## src/rtl/sad_search_engine_if.sv

```systemverilog
// Handshake and result bus between the memory stage and the SAD search engine.
// master: row-vector source / result consumer; slave: the engine itself.
// Widths follow the same parameters as the engine so both sides agree on SAD_W.
interface sad_search_engine_if #(
  parameter int PIX_W   = 8,
  parameter int LANES   = 4,
  parameter int ROWS    = 4,
  parameter int COORD_W = 6
);
  localparam int SAD_W = PIX_W + $clog2(LANES * ROWS);

  logic                     start;
  logic                     in_valid;
  logic                     in_ready;
  logic [LANES*PIX_W-1:0]   frame_vec;
  logic [LANES*PIX_W-1:0]   win_vec;
  logic [COORD_W-1:0]       in_x;
  logic [COORD_W-1:0]       in_y;
  logic                     in_last_cand;
  logic                     sad_valid;
  logic [SAD_W-1:0]         sad_value;
  logic [COORD_W-1:0]       sad_x;
  logic [COORD_W-1:0]       sad_y;
  logic [SAD_W-1:0]         min_sad;
  logic [COORD_W-1:0]       min_x;
  logic [COORD_W-1:0]       min_y;
  logic                     min_valid;
  logic                     search_done;
  logic                     busy;

  modport master (
    output start, in_valid, frame_vec, win_vec, in_x, in_y, in_last_cand,
    input  in_ready, sad_valid, sad_value, sad_x, sad_y,
           min_sad, min_x, min_y, min_valid, search_done, busy
  );

  modport slave (
    input  start, in_valid, frame_vec, win_vec, in_x, in_y, in_last_cand,
    output in_ready, sad_valid, sad_value, sad_x, sad_y,
           min_sad, min_x, min_y, min_valid, search_done, busy
  );
endinterface

```

## src/rtl/sad_search_engine.sv

```systemverilog
// Pipelined block-match SAD engine: per-candidate SAD stream plus running minimum and its (X,Y).
// Latency: SAD out 2 cycles after the last-row beat; minimum updated one cycle later.
// Backpressure: in_ready is high only in RUN; no stalls inside RUN, beats may arrive at full rate.
module sad_search_engine #(
  parameter int PIX_W   = 8,
  parameter int LANES   = 4,
  parameter int ROWS    = 4,
  parameter int COORD_W = 6
) (
  input logic                clk,
  input logic                rst,
  sad_search_engine_if.slave bus
);
  localparam int SAD_W = PIX_W + $clog2(LANES * ROWS);
  localparam int ROW_W = (ROWS > 1) ? $clog2(ROWS) : 1;
  localparam logic [ROW_W-1:0] LAST_ROW = ROW_W'(ROWS - 1);

  typedef enum logic [1:0] {IDLE, RUN, DRAIN, DONE} state_t;

  state_t             state;
  state_t             state_nxt;
  logic [1:0]         drain_cnt;
  logic [ROW_W-1:0]   row_cnt;
  logic               accept;
  logic               row_last;
  logic               row_first;
  logic               start_ok;

  // stage 1: per-lane absolute differences
  logic [PIX_W-1:0]   lane_diff [LANES];
  logic [PIX_W-1:0]   s1_diff   [LANES];
  logic               s1_valid;
  logic               s1_first;
  logic               s1_last;
  logic [COORD_W-1:0] s1_x;
  logic [COORD_W-1:0] s1_y;

  // stage 2: row sum accumulation
  logic [SAD_W-1:0]   lane_sum;
  logic [SAD_W-1:0]   acc;
  logic               s2_last;
  logic [COORD_W-1:0] s2_x;
  logic [COORD_W-1:0] s2_y;

  assign start_ok  = (state == IDLE) && bus.start;
  assign accept    = (state == RUN) && bus.in_valid;
  assign row_last  = (row_cnt == LAST_ROW);
  assign row_first = (row_cnt == '0);

  assign bus.in_ready    = (state == RUN);
  assign bus.busy        = (state != IDLE);
  assign bus.search_done = (state == DONE);

  // FSM state register
  always_ff @(posedge clk or posedge rst) begin
    if (rst) state <= IDLE;
    else     state <= state_nxt;
  end

  // FSM next-state: the final candidate's last row closes the search
  always_comb begin
    state_nxt = state;
    case (state)
      IDLE:    if (bus.start) state_nxt = RUN;
      RUN:     if (accept && row_last && bus.in_last_cand) state_nxt = DRAIN;
      DRAIN:   if (drain_cnt == 2'd2) state_nxt = DONE;
      DONE:    state_nxt = IDLE;
      default: state_nxt = IDLE;
    endcase
  end

  // drain timer: 3 cycles lets the last SAD reach the minimum registers before done
  always_ff @(posedge clk or posedge rst) begin
    if (rst)                 drain_cnt <= '0;
    else if (state != DRAIN) drain_cnt <= '0;
    else                     drain_cnt <= drain_cnt + 2'd1;
  end

  // row counter: advances per accepted beat, wraps at the block height
  always_ff @(posedge clk or posedge rst) begin
    if (rst)           row_cnt <= '0;
    else if (start_ok) row_cnt <= '0;
    else if (accept)   row_cnt <= row_last ? '0 : row_cnt + ROW_W'(1);
  end

  // unsigned |frame - window| per lane
  always_comb begin
    for (int i = 0; i < LANES; i++) begin
      lane_diff[i] = (bus.frame_vec[i*PIX_W +: PIX_W] >= bus.win_vec[i*PIX_W +: PIX_W])
                   ? bus.frame_vec[i*PIX_W +: PIX_W] - bus.win_vec[i*PIX_W +: PIX_W]
                   : bus.win_vec[i*PIX_W +: PIX_W] - bus.frame_vec[i*PIX_W +: PIX_W];
    end
  end

  // stage 1 registers; coordinates are captured on row 0 only
  always_ff @(posedge clk or posedge rst) begin
    if (rst) begin
      for (int i = 0; i < LANES; i++) s1_diff[i] <= '0;
      s1_valid <= 1'b0;
      s1_first <= 1'b0;
      s1_last  <= 1'b0;
      s1_x     <= '0;
      s1_y     <= '0;
    end else begin
      s1_valid <= accept;
      if (accept) begin
        for (int i = 0; i < LANES; i++) s1_diff[i] <= lane_diff[i];
        s1_first <= row_first;
        s1_last  <= row_last;
        if (row_first) begin
          s1_x <= bus.in_x;
          s1_y <= bus.in_y;
        end
      end
    end
  end

  // sum of the lane differences for the row held in stage 1
  always_comb begin
    lane_sum = '0;
    for (int i = 0; i < LANES; i++) lane_sum = lane_sum + SAD_W'(s1_diff[i]);
  end

  // stage 2: row 0 loads the accumulator so candidates never bleed into each other
  always_ff @(posedge clk or posedge rst) begin
    if (rst) begin
      acc     <= '0;
      s2_last <= 1'b0;
      s2_x    <= '0;
      s2_y    <= '0;
    end else begin
      s2_last <= s1_valid && s1_last;
      if (start_ok) begin
        acc <= '0;
      end else if (s1_valid) begin
        acc <= s1_first ? lane_sum : acc + lane_sum;
        if (s1_first) begin
          s2_x <= s1_x;
          s2_y <= s1_y;
        end
      end
    end
  end

  // result stage: one pulse per completed candidate
  always_ff @(posedge clk or posedge rst) begin
    if (rst) begin
      bus.sad_valid <= 1'b0;
      bus.sad_value <= '0;
      bus.sad_x     <= '0;
      bus.sad_y     <= '0;
    end else begin
      bus.sad_valid <= s2_last;
      if (s2_last) begin
        bus.sad_value <= acc;
        bus.sad_x     <= s2_x;
        bus.sad_y     <= s2_y;
      end
    end
  end

  // running minimum; strict compare so ties keep the earlier candidate
  always_ff @(posedge clk or posedge rst) begin
    if (rst) begin
      bus.min_sad   <= '1;
      bus.min_x     <= '0;
      bus.min_y     <= '0;
      bus.min_valid <= 1'b0;
    end else if (start_ok) begin
      bus.min_sad   <= '1;
      bus.min_x     <= '0;
      bus.min_y     <= '0;
      bus.min_valid <= 1'b0;
    end else if (bus.sad_valid && (!bus.min_valid || bus.sad_value < bus.min_sad)) begin
      bus.min_sad   <= bus.sad_value;
      bus.min_x     <= bus.sad_x;
      bus.min_y     <= bus.sad_y;
      bus.min_valid <= 1'b1;
    end
  end
endmodule

```

## src/flat_wrapper.sv

```systemverilog
// flat-port wrapper written by rule: the top's interface ports become plain ports
module sad_search_engine_flat 
#(
  parameter int PIX_W   = 8,
  parameter int LANES   = 4,
  parameter int ROWS    = 4,
  parameter int COORD_W = 6
)
  (clk, rst, bus_start, bus_in_valid, bus_frame_vec, bus_win_vec, bus_in_x, bus_in_y, bus_in_last_cand, bus_in_ready, bus_sad_valid, bus_sad_value, bus_sad_x, bus_sad_y, bus_min_sad, bus_min_x, bus_min_y, bus_min_valid, bus_search_done, bus_busy);
  sad_search_engine_if #(.PIX_W(PIX_W), .LANES(LANES), .ROWS(ROWS), .COORD_W(COORD_W)) bus_i ();
  input logic clk;
  input logic rst;
  input wire logic [$bits(bus_i.start)-1:0] bus_start;
  input wire logic [$bits(bus_i.in_valid)-1:0] bus_in_valid;
  input wire logic [$bits(bus_i.frame_vec)-1:0] bus_frame_vec;
  input wire logic [$bits(bus_i.win_vec)-1:0] bus_win_vec;
  input wire logic [$bits(bus_i.in_x)-1:0] bus_in_x;
  input wire logic [$bits(bus_i.in_y)-1:0] bus_in_y;
  input wire logic [$bits(bus_i.in_last_cand)-1:0] bus_in_last_cand;
  output wire logic [$bits(bus_i.in_ready)-1:0] bus_in_ready;
  output wire logic [$bits(bus_i.sad_valid)-1:0] bus_sad_valid;
  output wire logic [$bits(bus_i.sad_value)-1:0] bus_sad_value;
  output wire logic [$bits(bus_i.sad_x)-1:0] bus_sad_x;
  output wire logic [$bits(bus_i.sad_y)-1:0] bus_sad_y;
  output wire logic [$bits(bus_i.min_sad)-1:0] bus_min_sad;
  output wire logic [$bits(bus_i.min_x)-1:0] bus_min_x;
  output wire logic [$bits(bus_i.min_y)-1:0] bus_min_y;
  output wire logic [$bits(bus_i.min_valid)-1:0] bus_min_valid;
  output wire logic [$bits(bus_i.search_done)-1:0] bus_search_done;
  output wire logic [$bits(bus_i.busy)-1:0] bus_busy;
  assign bus_i.start = bus_start;
  assign bus_i.in_valid = bus_in_valid;
  assign bus_i.frame_vec = bus_frame_vec;
  assign bus_i.win_vec = bus_win_vec;
  assign bus_i.in_x = bus_in_x;
  assign bus_i.in_y = bus_in_y;
  assign bus_i.in_last_cand = bus_in_last_cand;
  assign bus_in_ready = bus_i.in_ready;
  assign bus_sad_valid = bus_i.sad_valid;
  assign bus_sad_value = bus_i.sad_value;
  assign bus_sad_x = bus_i.sad_x;
  assign bus_sad_y = bus_i.sad_y;
  assign bus_min_sad = bus_i.min_sad;
  assign bus_min_x = bus_i.min_x;
  assign bus_min_y = bus_i.min_y;
  assign bus_min_valid = bus_i.min_valid;
  assign bus_search_done = bus_i.search_done;
  assign bus_busy = bus_i.busy;
  sad_search_engine #(.PIX_W(PIX_W), .LANES(LANES), .ROWS(ROWS), .COORD_W(COORD_W)) u_core (.clk(clk), .rst(rst), .bus(bus_i));
endmodule
```

## config.mk

```make
export PLATFORM = ihp-sg13g2
export DESIGN_NAME = sad_search_engine_flat
export DESIGN_NICKNAME = d
export VERILOG_FILES = /design/src/rtl/sad_search_engine_if.sv /design/src/rtl/sad_search_engine.sv /design/src/flat_wrapper.sv
export SDC_FILE = /design/constraint.sdc
export NUM_CORES = 1
export LEC_CHECK = 0
export BUFFER_PORTS_ARGS = -buffer_cell sg13g2_buf_2
export CAP_MARGIN = 10
export CORE_AREA = 18 18 213 216
export DETAILED_ROUTE_END_ITERATION = 16
export DIE_AREA = 0 0 231 234
export GPL_TIMING_DRIVEN = 0
export PLACE_DENSITY_LB_ADDON = 0.3
export REMOVE_ABC_BUFFERS = 1
export SKIP_LAST_GASP = 1
export SYNTH_ARGS = -nofsm -noshare
export SYNTH_HDL_FRONTEND = slang
export SYNTH_SLANG_ARGS = --single-unit
```

## constraint.sdc

```tcl
create_clock -name clk -period 4.4 [get_ports clk]
set_clock_uncertainty 0.2 [all_clocks]
set_input_delay 0.66 -clock clk [delete_from_list [all_inputs] [get_ports clk]]
set_output_delay 0.66 -clock clk [all_outputs]
set_load 0.005 [all_outputs]
```

## ihp-sg13g2_excerpts/config.mk

```make
# From ihp-sg13g2/config.mk (excerpt)
# The design's config.mk overrides what is set with ?=.
export DONT_USE_CELLS += \
sg13g2_lgcp_1 \
sg13g2_sighold \
sg13g2_slgcp_1 \
sg13g2_dfrbp_2
export IO_PLACER_V ?= Metal2
export IO_PLACER_H ?= Metal3
export MIN_ROUTING_LAYER    ?= Metal2
export MAX_ROUTING_LAYER    ?= Metal5
```

## ihp-sg13g2_excerpts/tech.lef

```lef
# From ihp-sg13g2/lef/sg13g2_tech.lef (excerpt)
LAYER Metal2
  TYPE ROUTING ;
  DIRECTION VERTICAL ;
  PITCH 0.48 ;
  WIDTH 0.20 ;
END Metal2
LAYER Metal3
  TYPE ROUTING ;
  DIRECTION HORIZONTAL ;
  PITCH 0.42 ;
  WIDTH 0.20 ;
END Metal3
LAYER Metal4
  TYPE ROUTING ;
  DIRECTION VERTICAL ;
  PITCH 0.48 ;
  WIDTH 0.20 ;
END Metal4
LAYER Metal5
  TYPE ROUTING ;
  DIRECTION HORIZONTAL ;
  PITCH 0.42 ;
  WIDTH 0.20 ;
END Metal5
# From ihp-sg13g2/lef/sg13g2_stdcell.lef (excerpt)
SITE CoreSite
  CLASS CORE ;
  SIZE 0.48 BY 3.78 ;
END CoreSite
```

## ihp-sg13g2_excerpts/setRC.tcl

```tcl
# From ihp-sg13g2/setRC.tcl (excerpt)
# kohm/um and pF/um, for estimates until the routed wires are extracted.
set_layer_rc -layer Metal2 -resistance 2.53519E-03 -capacitance 1.69121E-04
set_layer_rc -layer Metal3 -resistance 1.54329E-03 -capacitance 1.82832E-04
set_layer_rc -layer Metal4 -resistance 6.31424E-04 -capacitance 1.66454E-04
set_layer_rc -layer Metal5 -resistance 6.84051E-04 -capacitance 8.57431E-05
set_wire_rc -signal -resistance 2.07259E-03 -capacitance 1.73072E-04
set_wire_rc -clock -resistance 2.48603E-03 -capacitance 1.44812E-04
```

## ihp-sg13g2_excerpts/cells.lib

```liberty
/* Parts of the Liberty data used for synthesis and timing (excerpt, values as in the source).
   Cells: for some kinds of gate, the type with the most instances after synthesis of run 1. Some
   cells of the worst setup path after synthesis of run 1 are included. Delay tables are given for
   some arcs of that path. Of an arc's conditions, only those that set its delay on the path are
   kept. The other tables are samples, cut to their first index points. Everything else is left out.
   */
/* ihp-sg13g2/lib/sg13g2_stdcell_typ_1p20V_25C.lib */
library (sg13g2_stdcell_typ_1p20V_25C) {
  delay_model : table_lookup;
  capacitive_load_unit (1,pf);
  leakage_power_unit : "1pW";
  time_unit : "1ns";
  voltage_unit : "1V";
  nom_temperature : 25;
  nom_voltage : 1.2;
  operating_conditions (sg13g2_stdcell_typ_1p20V_25C) {
    process : 1;
    temperature : 25;
    voltage : 1.2;
  }
  lu_table_template (TIMING_DELAY_7x7ds1) {
    variable_1 : input_net_transition;
    variable_2 : total_output_net_capacitance;
  }
  power_lut_template (passive_POWER_7x1ds1) {
    variable_1 : input_transition_time;
  }
  cell (sg13g2_a221oi_1) {
    area : 14.5152;
    pin (Y) {
      direction : "output";
      function : "!((A1*A2)+(B1*B2)+C1)";
      timing () {
        related_pin : "B2";
        timing_sense : negative_unate;
        timing_type : combinational;
        when : "(A1 * !A2 * B1 * !C1)";
        cell_rise (TIMING_DELAY_7x7ds1) {
          index_1 ("0.0186, 0.0966, 0.174, 0.3294, 0.6408, 1.263, 2.5074");
          index_2 ("0.001, 0.0234, 0.039, 0.0648, 0.108, 0.18, 0.3");
          values ( \
            "0.107336, 0.3069, 0.444153, 0.670791, 1.05023, 1.68157, 2.73412", \
            "0.136267, 0.33759, 0.475176, 0.70241, 1.08132, 1.71433, 2.76564", \
            "0.157489, 0.364341, 0.502094, 0.729024, 1.10886, 1.74051, 2.79396", \
            "0.190059, 0.415989, 0.55627, 0.784059, 1.16386, 1.79589, 2.8489", \
            "0.23475, 0.5061, 0.657984, 0.894278, 1.27707, 1.90975, 2.9628", \
            "0.292029, 0.639331, 0.81966, 1.08393, 1.48967, 2.13348, 3.18669", \
            "0.375875, 0.83052, 1.06028, 1.38107, 1.84952, 2.54799, 3.6347" \
          );
        }
      }
    }
    pin (A1) {
      direction : "input";
      capacitance : 0.00296655;
      rise_capacitance : 0.00294125;
      fall_capacitance : 0.00299185;
    }
    pin (A2) {
      direction : "input";
      capacitance : 0.00300247;
      rise_capacitance : 0.00305076;
      fall_capacitance : 0.00295419;
    }
    pin (B1) {
      direction : "input";
      capacitance : 0.00292453;
      rise_capacitance : 0.00291621;
      fall_capacitance : 0.00293285;
    }
    pin (B2) {
      direction : "input";
      capacitance : 0.00302059;
      rise_capacitance : 0.00308525;
      fall_capacitance : 0.00295594;
    }
    pin (C1) {
      direction : "input";
      capacitance : 0.0028559;
      rise_capacitance : 0.00293337;
      fall_capacitance : 0.00277843;
    }
  }
  cell (sg13g2_dfrbpq_1) {
    area : 48.9888;
    cell_leakage_power : 510.516;
    pin (Q) {
      direction : "output";
      function : "IQ";
    }
    pin (CLK) {
      direction : "input";
      capacitance : 0.00276968;
      rise_capacitance : 0.00296935;
      fall_capacitance : 0.00253673;
      internal_power () {
        rise_power (passive_POWER_7x1ds1) {
          index_1 ("0.0186, 0.0966");
          values ( \
            "0.0110468, 0.0106605" \
          );
        }
      }
    }
    pin (D) {
      direction : "input";
      capacitance : 0.00141962;
      rise_capacitance : 0.00140953;
      fall_capacitance : 0.00142972;
    }
    pin (RESET_B) {
      direction : "input";
      capacitance : 0.00508666;
      rise_capacitance : 0.00509659;
      fall_capacitance : 0.00507838;
    }
    ff (IQ,IQN) {
      clear : "RESET_B'";
      clocked_on : "CLK";
      next_state : "D";
    }
  }
  cell (sg13g2_nand2_1) {
    area : 7.2576;
    cell_leakage_power : 81.2456;
    pin (Y) {
      direction : "output";
      function : "!(A*B)";
    }
    pin (A) {
      direction : "input";
      capacitance : 0.00288593;
      rise_capacitance : 0.00292764;
      fall_capacitance : 0.00284422;
    }
    pin (B) {
      direction : "input";
      capacitance : 0.00297812;
      rise_capacitance : 0.00309603;
      fall_capacitance : 0.0028602;
    }
  }
  cell (sg13g2_nor4_1) {
    area : 10.8864;
    pin (Y) {
      direction : "output";
      function : "!(A+B+C+D)";
      timing () {
        related_pin : "A";
        timing_sense : negative_unate;
        timing_type : combinational;
        cell_rise (TIMING_DELAY_7x7ds1) {
          index_1 ("0.0186, 0.0966, 0.174, 0.3294, 0.6408, 1.263, 2.5074");
          index_2 ("0.001, 0.0234, 0.039, 0.0648, 0.108, 0.18, 0.3");
          values ( \
            "0.11587, 0.382602, 0.56597, 0.868755, 1.37557, 2.22015, 3.62772", \
            "0.141161, 0.408673, 0.592505, 0.895954, 1.40331, 2.24826, 3.6561", \
            "0.158012, 0.427982, 0.612178, 0.915749, 1.42368, 2.26837, 3.67606", \
            "0.18102, 0.462158, 0.646941, 0.950795, 1.46273, 2.30383, 3.71338", \
            "0.208862, 0.519243, 0.710474, 1.01744, 1.52613, 2.37165, 3.78028", \
            "0.236476, 0.607658, 0.814623, 1.13724, 1.65633, 2.50466, 3.91235", \
            "0.267911, 0.735866, 0.97832, 1.33281, 1.88841, 2.76148, 4.1777" \
          );
        }
      }
    }
    pin (A) {
      direction : "input";
      capacitance : 0.00298675;
      rise_capacitance : 0.0029524;
      fall_capacitance : 0.00302109;
    }
    pin (B) {
      direction : "input";
      capacitance : 0.003003;
      rise_capacitance : 0.00299387;
      fall_capacitance : 0.00301212;
    }
    pin (C) {
      direction : "input";
      capacitance : 0.00297233;
      rise_capacitance : 0.00298617;
      fall_capacitance : 0.00295848;
    }
    pin (D) {
      direction : "input";
      capacitance : 0.00283259;
      rise_capacitance : 0.00292446;
      fall_capacitance : 0.00274073;
    }
  }
  cell (sg13g2_o21ai_1) {
    area : 9.072;
    cell_leakage_power : 126.64;
    pin (Y) {
      direction : "output";
      function : "!((A1+A2)*B1)";
    }
    pin (A1) {
      direction : "input";
      capacitance : 0.00337155;
      rise_capacitance : 0.00346418;
      fall_capacitance : 0.00327892;
    }
    pin (A2) {
      direction : "input";
      capacitance : 0.0033406;
      rise_capacitance : 0.00352754;
      fall_capacitance : 0.00315366;
    }
    pin (B1) {
      direction : "input";
      capacitance : 0.00320963;
      rise_capacitance : 0.00329962;
      fall_capacitance : 0.00311964;
    }
  }
}
```

Word-level counts from Yosys, hierarchy flattened
Index checks and enable logic that the tools add are counted.
{"block": "op_classes", "addsub": 14, "n_lt_le_gt_ge": 5, "n_eq_ne": 9, "muxes": 23, "n_bitwise": 1, "n_reduce_logical": 17}
{"op": "8-bit subtractor", "count": 8}
{"op": "12-bit 2-to-1 mux", "count": 5}
{"op": "8-bit greater-or-equal comparator", "count": 4}
{"op": "8-bit 2-to-1 mux", "count": 4}
{"op": "12-bit by 8-bit adder with 12-bit output", "count": 2}
{"op": "6-bit 2-to-1 mux", "count": 4}
{"op": "2-bit 2-to-1 mux", "count": 7}
{"op": "12-bit adder", "count": 1}
{"op": "12-bit < comparator", "count": 1}
{"op": "8-bit by 8-bit adder with 9-bit output", "count": 1}
{"op": "2-bit == test, second input constant", "count": 4}
{"op": "2-bit one-hot mux with 4 select lines", "count": 1}
{"op": "2-bit nonzero test", "count": 4}
{"op": "1-bit logical AND", "count": 6}
{"op": "3-bit AND reduction", "count": 2}
{"op": "2-bit by 1-bit adder with 2-bit output, second input constant", "count": 2}
{"op": "2-bit logical NOT", "count": 2}
{"op": "2-bit by 1-bit inequality test with 1-bit output, second input constant", "count": 2}
{"op": "2-bit inequality test, second input constant", "count": 2}
{"op": "2-bit by 1-bit == test with 1-bit output, second input constant", "count": 1}
{"op": "1-bit 2-to-1 mux", "count": 2}
{"op": "2-bit AND reduction", "count": 1}
{"op": "1-bit logical NOT", "count": 1}
{"op": "1-bit logical OR", "count": 1}
{"op": "1-bit NOT", "count": 1}
{"block": "totals", "regBits": 128, "in_bits": 81, "out_inout_bits": 53, "wordCells": 93}

Longest topological paths before layout
Gate-level depths: netlist of run 1.
{"block": "logic_depth", "ltp_word": 7, "ltp_mapped": 24, "mapped_depth_nobuf": 17}

Worst setup path after synthesis of run 1
No wires, ideal clock.
{"block": "synth_timing", "kind": "reg-to-reg", "from": "register u_core.s1_diff[17] (netlist bit)", "to": "register u_core.acc[10]", "setup_ns": 0.138, "t_arrival_ns": 2.785, "t_required_ns": 4.062, "setup_slack_ns": 1.277, "stages_incl_launch_ff": 24, "path_buffers": 6, "synth_period_minus_slack_ns": 3.123, "path_cell_list": "dfrbpq_1 buf_8 a22oi_1 buf_4 o21ai_1 buf_2 a221oi_1 buf_2 buf_2 or2_1 nand4_1 nor2_2 a21oi_1 a221oi_1 or3_1 buf_1 mux2_1 nor4_1 xnor2_1 inv_1 o21ai_1 o21ai_1 or2_2 a221oi_1"}
{"block": "synth_via", "elab_chain_len": 7}
{"item": "from (decl)", "line_no": "sad_search_engine.sv:31", "source": "logic [PIX_W-1:0] s1_diff [LANES];"}
{"item": "8-bit by 8-bit adder with 9-bit output (*)", "line_no": "sad_search_engine.sv:121", "source": "for (int i = 0; i < LANES; i++) lane_sum = lane_sum + SAD_W'(s1_diff[i]);"}
{"item": "12-bit by 8-bit adder with 12-bit output (*) (2 in series)", "line_no": "sad_search_engine.sv:121"}
{"item": "12-bit adder", "line_no": "sad_search_engine.sv:136", "source": "acc <= s1_first ? lane_sum : acc + lane_sum;"}
{"item": "12-bit 2-to-1 mux (*)", "line_no": "sad_search_engine.sv:136"}
{"item": "12-bit 2-to-1 mux (*)", "line_no": "sad_search_engine.sv:135", "source": "end else if (s1_valid) begin"}
{"item": "12-bit 2-to-1 mux (*)", "line_no": "sad_search_engine.sv:133", "source": "if (start_ok) begin"}
{"item": "to (signal assigned)", "line_no": "sad_search_engine.sv:136"}
{"item": "to (decl)", "line_no": "sad_search_engine.sv:40", "source": "logic [SAD_W-1:0] acc;"}
Every way passes the cells marked *; elsewhere a longest branch is shown, timed or not. The select of a mux whose other input is x is not followed.
A chain may end at the register's enable or synchronous reset.

Worst setup path after layout of run 1
Same ends and word-level chain as after synthesis.

Cells and area after synthesis of run 1, for the excerpt's cell types
{"cell": "o21ai_1", "count": 133, "area_um2": 1206.6}
{"cell": "nand2_1", "count": 129, "area_um2": 936.2}
{"cell": "dfrbpq_1", "count": 128, "area_um2": 6270.6}
{"cell": "a221oi_1", "count": 34, "area_um2": 493.5}
{"cell": "nor4_1", "count": 4, "area_um2": 43.5}
{"cell": "types not in the excerpt (36)", "count": 757, "area_um2": 7946.2}
{"cell": "total", "count": 1185, "area_um2": 16896.6}

Cell delays on the worst setup path before layout of run 1
No wires, ideal clock.
{"block": "synth_path_start", "kind": "reg-to-reg", "launch_clock_arrival_ns": 0.0000}
{"cell": "dfrbpq_1", "arc": "CLK->Q", "edges": "rise->fall", "input_transition_ns": 0.0000, "fanout": 1, "load_pF": 0.0084, "cell_delay_ns": 0.1635, "out_arrival_ns": 0.1635}
{"cell": "buf_8", "arc": "A->X", "edges": "fall->fall", "input_transition_ns": 0.0358, "fanout": 7, "load_pF": 0.0260, "cell_delay_ns": 0.0801, "out_arrival_ns": 0.2436}
{"cell": "a22oi_1", "arc": "B1->Y", "edges": "fall->rise", "input_transition_ns": 0.0259, "fanout": 1, "load_pF": 0.0039, "cell_delay_ns": 0.0768, "out_arrival_ns": 0.3204}
{"cell": "buf_4", "arc": "A->X", "edges": "rise->rise", "input_transition_ns": 0.0735, "fanout": 5, "load_pF": 0.0150, "cell_delay_ns": 0.1117, "out_arrival_ns": 0.4321}
{"cell": "o21ai_1", "arc": "A2->Y", "edges": "rise->fall", "input_transition_ns": 0.0345, "fanout": 1, "load_pF": 0.0026, "cell_delay_ns": 0.0509, "out_arrival_ns": 0.4830}
{"cell": "buf_2", "arc": "A->X", "edges": "fall->fall", "input_transition_ns": 0.0419, "fanout": 9, "load_pF": 0.0268, "cell_delay_ns": 0.1067, "out_arrival_ns": 0.5896}
{"cell": "a221oi_1", "arc": "A1->Y", "edges": "fall->rise", "input_transition_ns": 0.0534, "fanout": 1, "load_pF": 0.0027, "cell_delay_ns": 0.1344, "out_arrival_ns": 0.7241}
{"cell": "buf_2", "arc": "A->X", "edges": "rise->rise", "input_transition_ns": 0.1044, "fanout": 4, "load_pF": 0.0110, "cell_delay_ns": 0.1115, "out_arrival_ns": 0.8355}
{"cell": "buf_2", "arc": "A->X", "edges": "rise->rise", "input_transition_ns": 0.0376, "fanout": 10, "load_pF": 0.0290, "cell_delay_ns": 0.1082, "out_arrival_ns": 0.9437}
{"cell": "or2_1", "arc": "A->X", "edges": "rise->rise", "input_transition_ns": 0.0698, "fanout": 1, "load_pF": 0.0029, "cell_delay_ns": 0.0864, "out_arrival_ns": 1.0301}
{"cell": "nand4_1", "arc": "A->Y", "edges": "rise->fall", "input_transition_ns": 0.0247, "fanout": 2, "load_pF": 0.0086, "cell_delay_ns": 0.1202, "out_arrival_ns": 1.1503}
{"cell": "nor2_2", "arc": "B->Y", "edges": "fall->rise", "input_transition_ns": 0.1324, "fanout": 5, "load_pF": 0.0147, "cell_delay_ns": 0.1116, "out_arrival_ns": 1.2619}
{"cell": "a21oi_1", "arc": "A2->Y", "edges": "rise->fall", "input_transition_ns": 0.0953, "fanout": 1, "load_pF": 0.0028, "cell_delay_ns": 0.0802, "out_arrival_ns": 1.3421}
{"cell": "a221oi_1", "arc": "C1->Y", "edges": "fall->rise", "input_transition_ns": 0.0452, "fanout": 2, "load_pF": 0.0083, "cell_delay_ns": 0.1254, "out_arrival_ns": 1.4675}
{"cell": "or3_1", "arc": "A->X", "edges": "rise->rise", "input_transition_ns": 0.1737, "fanout": 1, "load_pF": 0.0023, "cell_delay_ns": 0.1371, "out_arrival_ns": 1.6046}
{"cell": "buf_1", "arc": "A->X", "edges": "rise->rise", "input_transition_ns": 0.0272, "fanout": 5, "load_pF": 0.0176, "cell_delay_ns": 0.1020, "out_arrival_ns": 1.7066}
{"cell": "mux2_1", "arc": "S->X", "edges": "rise->fall", "input_transition_ns": 0.0808, "fanout": 1, "load_pF": 0.0030, "cell_delay_ns": 0.1712, "out_arrival_ns": 1.8778}
{"cell": "nor4_1", "arc": "A->Y", "edges": "fall->rise", "input_transition_ns": 0.0359, "fanout": 1, "load_pF": 0.0051, "cell_delay_ns": 0.1704, "out_arrival_ns": 2.0482}
{"cell": "xnor2_1", "arc": "B->Y", "edges": "rise->rise", "input_transition_ns": 0.1489, "fanout": 4, "load_pF": 0.0118, "cell_delay_ns": 0.1609, "out_arrival_ns": 2.2091}
{"cell": "inv_1", "arc": "A->Y", "edges": "rise->fall", "input_transition_ns": 0.1423, "fanout": 3, "load_pF": 0.0089, "cell_delay_ns": 0.0783, "out_arrival_ns": 2.2874}
{"cell": "o21ai_1", "arc": "A2->Y", "edges": "fall->rise", "input_transition_ns": 0.0558, "fanout": 2, "load_pF": 0.0066, "cell_delay_ns": 0.1124, "out_arrival_ns": 2.3999}
{"cell": "o21ai_1", "arc": "A1->Y", "edges": "rise->fall", "input_transition_ns": 0.1049, "fanout": 4, "load_pF": 0.0108, "cell_delay_ns": 0.1207, "out_arrival_ns": 2.5205}
{"cell": "or2_2", "arc": "B->X", "edges": "fall->fall", "input_transition_ns": 0.0884, "fanout": 1, "load_pF": 0.0030, "cell_delay_ns": 0.1483, "out_arrival_ns": 2.6688}
{"cell": "a221oi_1", "arc": "B2->Y", "edges": "fall->rise", "input_transition_ns": 0.0338, "fanout": 1, "load_pF": 0.0014, "cell_delay_ns": 0.1166, "out_arrival_ns": 2.7854}
{"block": "synth_capture", "t_arrival_ns": 2.7854, "t_required_ns": 4.0620, "setup_slack_ns": 1.2766}

==> results of run 1 <==
-- cell type report --
type,instances,share of cell area [%]
Inverter,73,2.052
Sequential cell,128,32.23
Clock buffer,49,7.732
Timing Repair Buffer,222,9.522
Multi-Input combinational cell,905,48.46
-- state kept, by name, indices dropped and copies added, names as in the netlist, 6 cells and up --
register and cells:
u_core.s2_y 6, u_core.bus.min_y 6, u_core.bus.sad_x 6, u_core.s1_x 6, u_core.bus.min_x 6, u_core.s2_x 6, u_core.bus.min_sad 12, u_core.acc 12
u_core.s1_diff 32, u_core.bus.sad_y 6, u_core.s1_y 6, u_core.bus.sad_value 12
-- worst paths after layout --
kind	start	endpoint	slack, ns
min in group asynchronous	rst	u_core.s1_diff[22]$_DFFE_PP0P_	0.69
min	u_core.s1_last$_DFFE_PP0P_	u_core.s2_last$_DFF_PP0_	0.07
max in group asynchronous	rst	u_core.s1_diff[3]$_DFFE_PP0P_	2.47
max reg2reg	u_core.s1_diff[17]$_DFFE_PP0P_	u_core.acc[10]$_DFFE_PP0P_	0.67
min reg2reg	u_core.s1_last$_DFFE_PP0P_	u_core.s2_last$_DFF_PP0_	0.07
max	u_core.s1_diff[17]$_DFFE_PP0P_	u_core.acc[10]$_DFFE_PP0P_	0.67
-- routing by layer --
metal	track usage [%]	share of wire (%)	up-vias	routed length, um
Metal3	12.88	45	182	14880
Metal5	0	0.052	-	17
Metal2	19.37	51	3842	16820
Metal4	0.2520	3.1	6	1016
Metal1	-	-	4544	-
-- cells in the final DEF (no fill, tap or decap), drive strengths merged, types with 26 or more instances in the layout --
cell | netlist | final
a21oi | 98 | 98
mux2 | 74 | 74
xnor2 | 73 | 73
buf | 79 | 271
o21ai | 133 | 133
and2 | 27 | 27
inv | 73 | 73
nor2 | 108 | 108
nand2 | 129 | 129
nand3 | 26 | 26
nand2b | 48 | 48
a221oi | 34 | 34
dfrbpq | 128 | 128
-- kinds of logic after synthesis --
family	after synthesis	share of synthesized area (%)
flip-flops	128	37.11
XOR/XNOR	85	7.302
AND/OR/NAND/NOR	434	21.65
multiplexers	75	8.236
buffers and inverters	152	7.098
AO/OA/AOI/OAI	311	18.60
-- cells in the mapped netlist (2+ instances only) --
cell / n
and4_1: 2
nor2b_1: 19
a21oi_2: 2
a21o_1: 20
a22oi_1: 24
xor2_1: 12
nor2_1: 106
nand2b_1: 48
buf_4: 7
mux2_2: 6
nor3_1: 15
o21ai_1: 133
inv_1: 72
nand4_1: 8
xnor2_1: 73
and3_1: 4
nor4_1: 4
or2_1: 22
mux2_1: 68
nor2_2: 2
and2_1: 26
nand2_1: 129
or2_2: 2
buf_1: 55
or3_2: 2
a221oi_1: 34
nand3b_1: 7
nor3_2: 2
nand3_1: 26
or3_1: 5
buf_2: 7
a21o_2: 2
a21oi_1: 96
buf_8: 10
or4_1: 2
dfrbpq_1: 128
-- critical path, stage by stage (launching register included) --
cell	delay [ns]
dfrbpq_1	0.24
a22oi_1	0.22
o21ai_1	0.14
buf_1	0.17
a221oi_1	0.22
buf_1	0.20
or2_1	0.12
nand4_1	0.17
nor2_2	0.14
a21oi_1	0.09
a221oi_1	0.15
or3_1	0.21
mux2_1	0.19
nor4_1	0.21
xnor2_1	0.23
inv_1	0.10
o21ai_1	0.13
o21ai_1	0.16
or2_2	0.17
a221oi_1	0.13
-- stage by stage --
| step | cells | hold slack [ns] |
|---|---|---|
| final | 1377 | 0.06524 |
| after global routing | 1377 | 0.07467 |
| after CTS | 1377 | 0.06923 |
| after detailed placement | 1328 | 0.07060 |
| after global placement | 1239 | 0.06571 |
| after floorplan | 1106 | 0.05380 |
==> flow_summary.ini, run 1 <==
[outcome]
outcome = complete, but fails checks
violations = fanout limit

[yosys]
synth_area_sq_um = 16900
yosys.area.top_type = dfrbpq_1
synth-seq-cells = 128
yosysSeqAreaShare_pct = 37.11
yosysTopAreaCellShare_pct = 37.11
netlist_instances = 1185
syn-mean-instance-area_sq_um = 14.26
synthFlopType = dfrbpq_1
synth_cell_types = 41
ys_warn_count = 1
synth.area.top_cells = dfrbpq_1 (37%), mux2_1 (7.3%), o21ai_1 (7.1%), xnor2_1 (6.3%), nand2_1 (5.5%)

[placement]
io_buffers = 133
routabilityCongestion = 0.5362
preCtsSetupSlack_ns = 0.6862
dpl-instance-area_sq_um = 17950
hpwl_mm = 25.64

[floorplan]
taps = 0
die_y_um = 234
fp-row-count = 52
core_sq_um = 38210
fp.dieW_um = 231
io_pins = 134
initial_utilization_pct = 44.22
dieArea_sq_um = 54050

[global_route]
grt_usage_pct = 7.936
grt_pass1_vias = 8537
grt_max_degree = 17
grt.overflow.total = 0
grt_first_pass_wirelength_mm = 52.06
antenna_found_initial = 0

[hold_path]
hold_class = register to register
hold_depth = 1

[clocking]
cts.htree.levels = 5
root_buffer = buf_8
clockBufferDepth = 3
cts_hold_buf = 0
insertion_delay_ns = 0.37
cts_tree = done
cts_buffers = 49
cts.sink_count = 128
cts_resized = 0
postCtsSetupBuffers = 0
clkTransAtPathRegs_ns = 0.02

[drt]
via_count = 8574
first_pass_iters = 4
drt-vias-per-instance = 6.227
drt-initial-drc-count = 470
wire_per_inst_um = 23.77
drt-total-wl_mm = 32.73
ant_nets = 0
drc = 0

[worst_setup_path]
start_kind = register
crit_arrival_ns = 3.76
crit_path_end_kind = register
crit_path_max_fanout = 8
rr_worst_depth = 19
worst_ep_required_time_ns = 4.43
critical_path_class = register to register

[sta]
drv_slew = 0
fin_ws_ns = 0.6673
hold_viol = 0
fin_crit_ns = 3.733
worstMarginPinSlew_ns = 0.3977
rsz0062_at_grt = false
setup_viol = 0
slew_headroom_pct = 84.14
fin_crit_sh_pct = 84.83
drv_fanout = 1
finalSetupTns_ns = 0
timing.fmax_mhz = 267.9

[layout]
ff_latch_area_sq_um = 6271
num-fill-cells = 2187
fin_util_pct = 50.91
drive_gt1_share_pct = 14.81
diodes = 0
final_cell_area_sq_um = 19450
nNetsFinal = 1460
area_delta_synth_final_pct = 15.13
multi_input_area_sq_um = 9428

[flow_run]
maxCapViolCount = 0
Power of run 1 is not shown: default switching activity piles up to over one toggle a cycle in this logic, so the estimate is an artifact.
==> run 2, diff against run 1 <==
- ABC_AREA: not set -> 1
- CORE_AREA: 18 18 213 216 -> 18 18 200 203
- DIE_AREA: 0 0 231 234 -> 0 0 218 221
- clock period: 4.4 -> 3.55 ns (I/O delays scaled with it)
==> run 2 against run 1 <==
Compared with the run above:
- the run still ends with fanout limit unresolved
- fmax increased by 32%
- via count decreased by 11%
- global-route usage decreased by 0.082 points
- sequential share of layout area increased by 3.2 points
- routed wire length decreased by 13%
- critical endpoint is now u_core.acc[11]$_DFFE_PP0P_
- largest cell class unchanged
==> flow_summary.ini, run 2 <==
[placement]
hpwl_mm = 22.50
io_buffers = 133
routabilityCongestion = 0.5240
dp_cells = 1321

[clocking]
postCtsSetupBuffers = 0
cts.sink_count = 128
root_buffer = buf_8
clockBufferDepth = 3
insertion_delay_ns = 0.37
cts_tree = done
cts_hold_buf = 0
cts_resized = 0
cts_buffers = 49
clkTransAtPathRegs_ns = 0.02
cts.htree.levels = 5

[sta]
fin_crit_ns = 2.828
worstMarginPinSlew_ns = 0.3874
slew_headroom_pct = 84.55
hold_viol = 0
whs_ns = 0.05566
rsz0062_at_grt = false
drv_fanout = 1
fin_crit_sh_pct = 79.66
finalSetupTns_ns = 0
timing.fmax_mhz = 353.6
setup_viol = 0
drv_slew = 0

[yosys]
synth_area_sq_um = 14710
yosysTopAreaCellShare_pct = 42.62
yosys.area.top_type = dfrbpq_1
synth_cell_types = 24
yosysSeqAreaShare_pct = 42.62
synth_commonest_cells = inv_1 (201), nand2_1 (196), nor2_1 (142)
ys_warn_count = 1
synth-seq-cells = 128
netlist_instances = 1150
synth.area.top_cells = dfrbpq_1 (43%), nand2_1 (9.7%), inv_1 (7.4%), nor2_1 (7.0%), o21ai_1 (6.8%)
synth.most_common_cell = inv_1
synthFlopType = dfrbpq_1
syn-mean-instance-area_sq_um = 12.80

[layout]
largest_register_ffs = 32
final_cell_mix = inv_1 (201), nand2_1 (196), nor2_1 (142), buf_2 (133), dfrbpq_1 (128)
stdcell_count = 1370
diodes = 0
drive_gt1_share_pct = 15.91
largest-register = u_core.s1_diff
area_delta_synth_final_pct = 20.30
num-fill-cells = 1924
nNetsFinal = 1453
final_common_cell = inv_1

[worst_setup_path]
crit_buf_inv = 1
critical_path_class = register to register
cp_slowest_cell = dfrbpq_1
crit_arrival_ns = 2.88
critPathTopFamily = simple AND/OR/NAND/NOR gates
start_kind = register
max_stage_delay_ns = 0.23
crit_top_cell = nand2_2
crit_path_max_fanout = 4
path_cells = xnor2_1 > xnor2_1 > xnor2_1 > xor2_1 > nand2b_1 > nand2_1 > nor2_1 > a21oi_1 > inv_1 > a21oi_1 > o21ai_1 > a21oi_1 > o21ai_1 > nand2_1 > nand2_1 > nand2_2 > nand2_2 > nand2_2 > nand2_2 > nand2_2 > nand2_2 > nand4_1 > nor2b_2
crit_path_end_kind = register
worst_ep_required_time_ns = 3.61

[drt]
topRoutingLayerUsed = Metal4
metal3WireLength_mm = 12.44
first_pass_iters = 4
wire_per_inst_um = 20.75
drt-initial-drc-count = 247
metal4_length_um = 463
ant_nets = 0
drt-total-wl_mm = 28.42
via_count = 7635
drt-vias-per-instance = 5.573
drt-metal2-wl_mm = 15.51
drc = 0

[global_route]
grt_usage_pct = 7.854
antenna_found_initial = 0
grt_pass1_vias = 7784
grt_first_pass_wirelength_mm = 45.47
grt.overflow.total = 0
grt_max_degree = 17

[floorplan]
dieArea_sq_um = 48180
core_sq_um = 32920
initial_utilization_pct = 44.70
io_pins = 134
fp-row-count = 48
taps = 0
fp.dieW_um = 218
die_y_um = 221

[flow_run]
maxCapViolCount = 0

[outcome]
violations = fanout limit
outcome = complete, but fails checks

[hold_path]
hold_class = register to register
==> run 2: cell families after synthesis <==
group | Yosys count | synth area share [%]
multiplexers | 12 | 1.480
AND/OR/NAND/NOR | 479 | 25.92
XOR/XNOR | 47 | 4.636
AO/OA/AOI/OAI | 255 | 16.53
flip-flops | 128 | 42.62
buffers and inverters | 229 | 8.817
==> run 2: through the flow <==
| step | utilization [%] | cell area [sq um] | setup WS [ns] |
|---|---|---|---|
| floorplan | - | 14520 | 0.4207 |
| global placement | 47.77 | 15730 | -0.6532 |
| detailed placement | 49.20 | 16200 | 0.7229 |
| CTS | 53.77 | 17700 | 0.7159 |
| global route | 53.77 | 17700 | 0.3826 |
| finish | 53.77 | 17700 | 0.7220 |
==> run 2: layout make-up <==
class	instances	area, sq um	share of cell area (%)
multi-input combinational	793	7147	40.38
sequential	128	6271	35.42
clock buffer	49	1504	8.497
inverter	202	1101	6.222
timing repair buffer	198	1678	9.481
==> run 2: worst paths after layout <==
path,from,cells past startpoint,slack [ns],endpoint
max in group asynchronous,rst,6,1.97,u_core.s1_diff[25]$_DFFE_PP0P_
hold reg to reg,u_core.s1_last$_DFFE_PP0P_,2,0.06,u_core.s2_last$_DFF_PP0_
setup / recovery,u_core.s1_diff[25]$_DFFE_PP0P_,23,0.72,u_core.acc[11]$_DFFE_PP0P_
setup reg to reg,u_core.s1_diff[25]$_DFFE_PP0P_,23,0.72,u_core.acc[11]$_DFFE_PP0P_
min in group asynchronous,rst,4,0.54,u_core.s2_y[2]$_DFFE_PP0P_
hold / removal,u_core.s1_last$_DFFE_PP0P_,2,0.06,u_core.s2_last$_DFF_PP0_
==> run 2: worst min-delay path, delay by kind of cell, from the launching register on <==
family	cells	cell delay, ns
flip-flops	1	0.17
AND/OR/NAND/NOR	1	0.04
buffers and inverters	1	0.03
==> run 2: layer usage <==
layer | track usage, % | up-vias
Metal5 | 0 | -
Metal4 | 0.1303 | 0
Metal3 | 12.42 | 86
Metal2 | 19.75 | 3347
Metal1 | - | 4202
Power of run 2 is left out for the same reason.
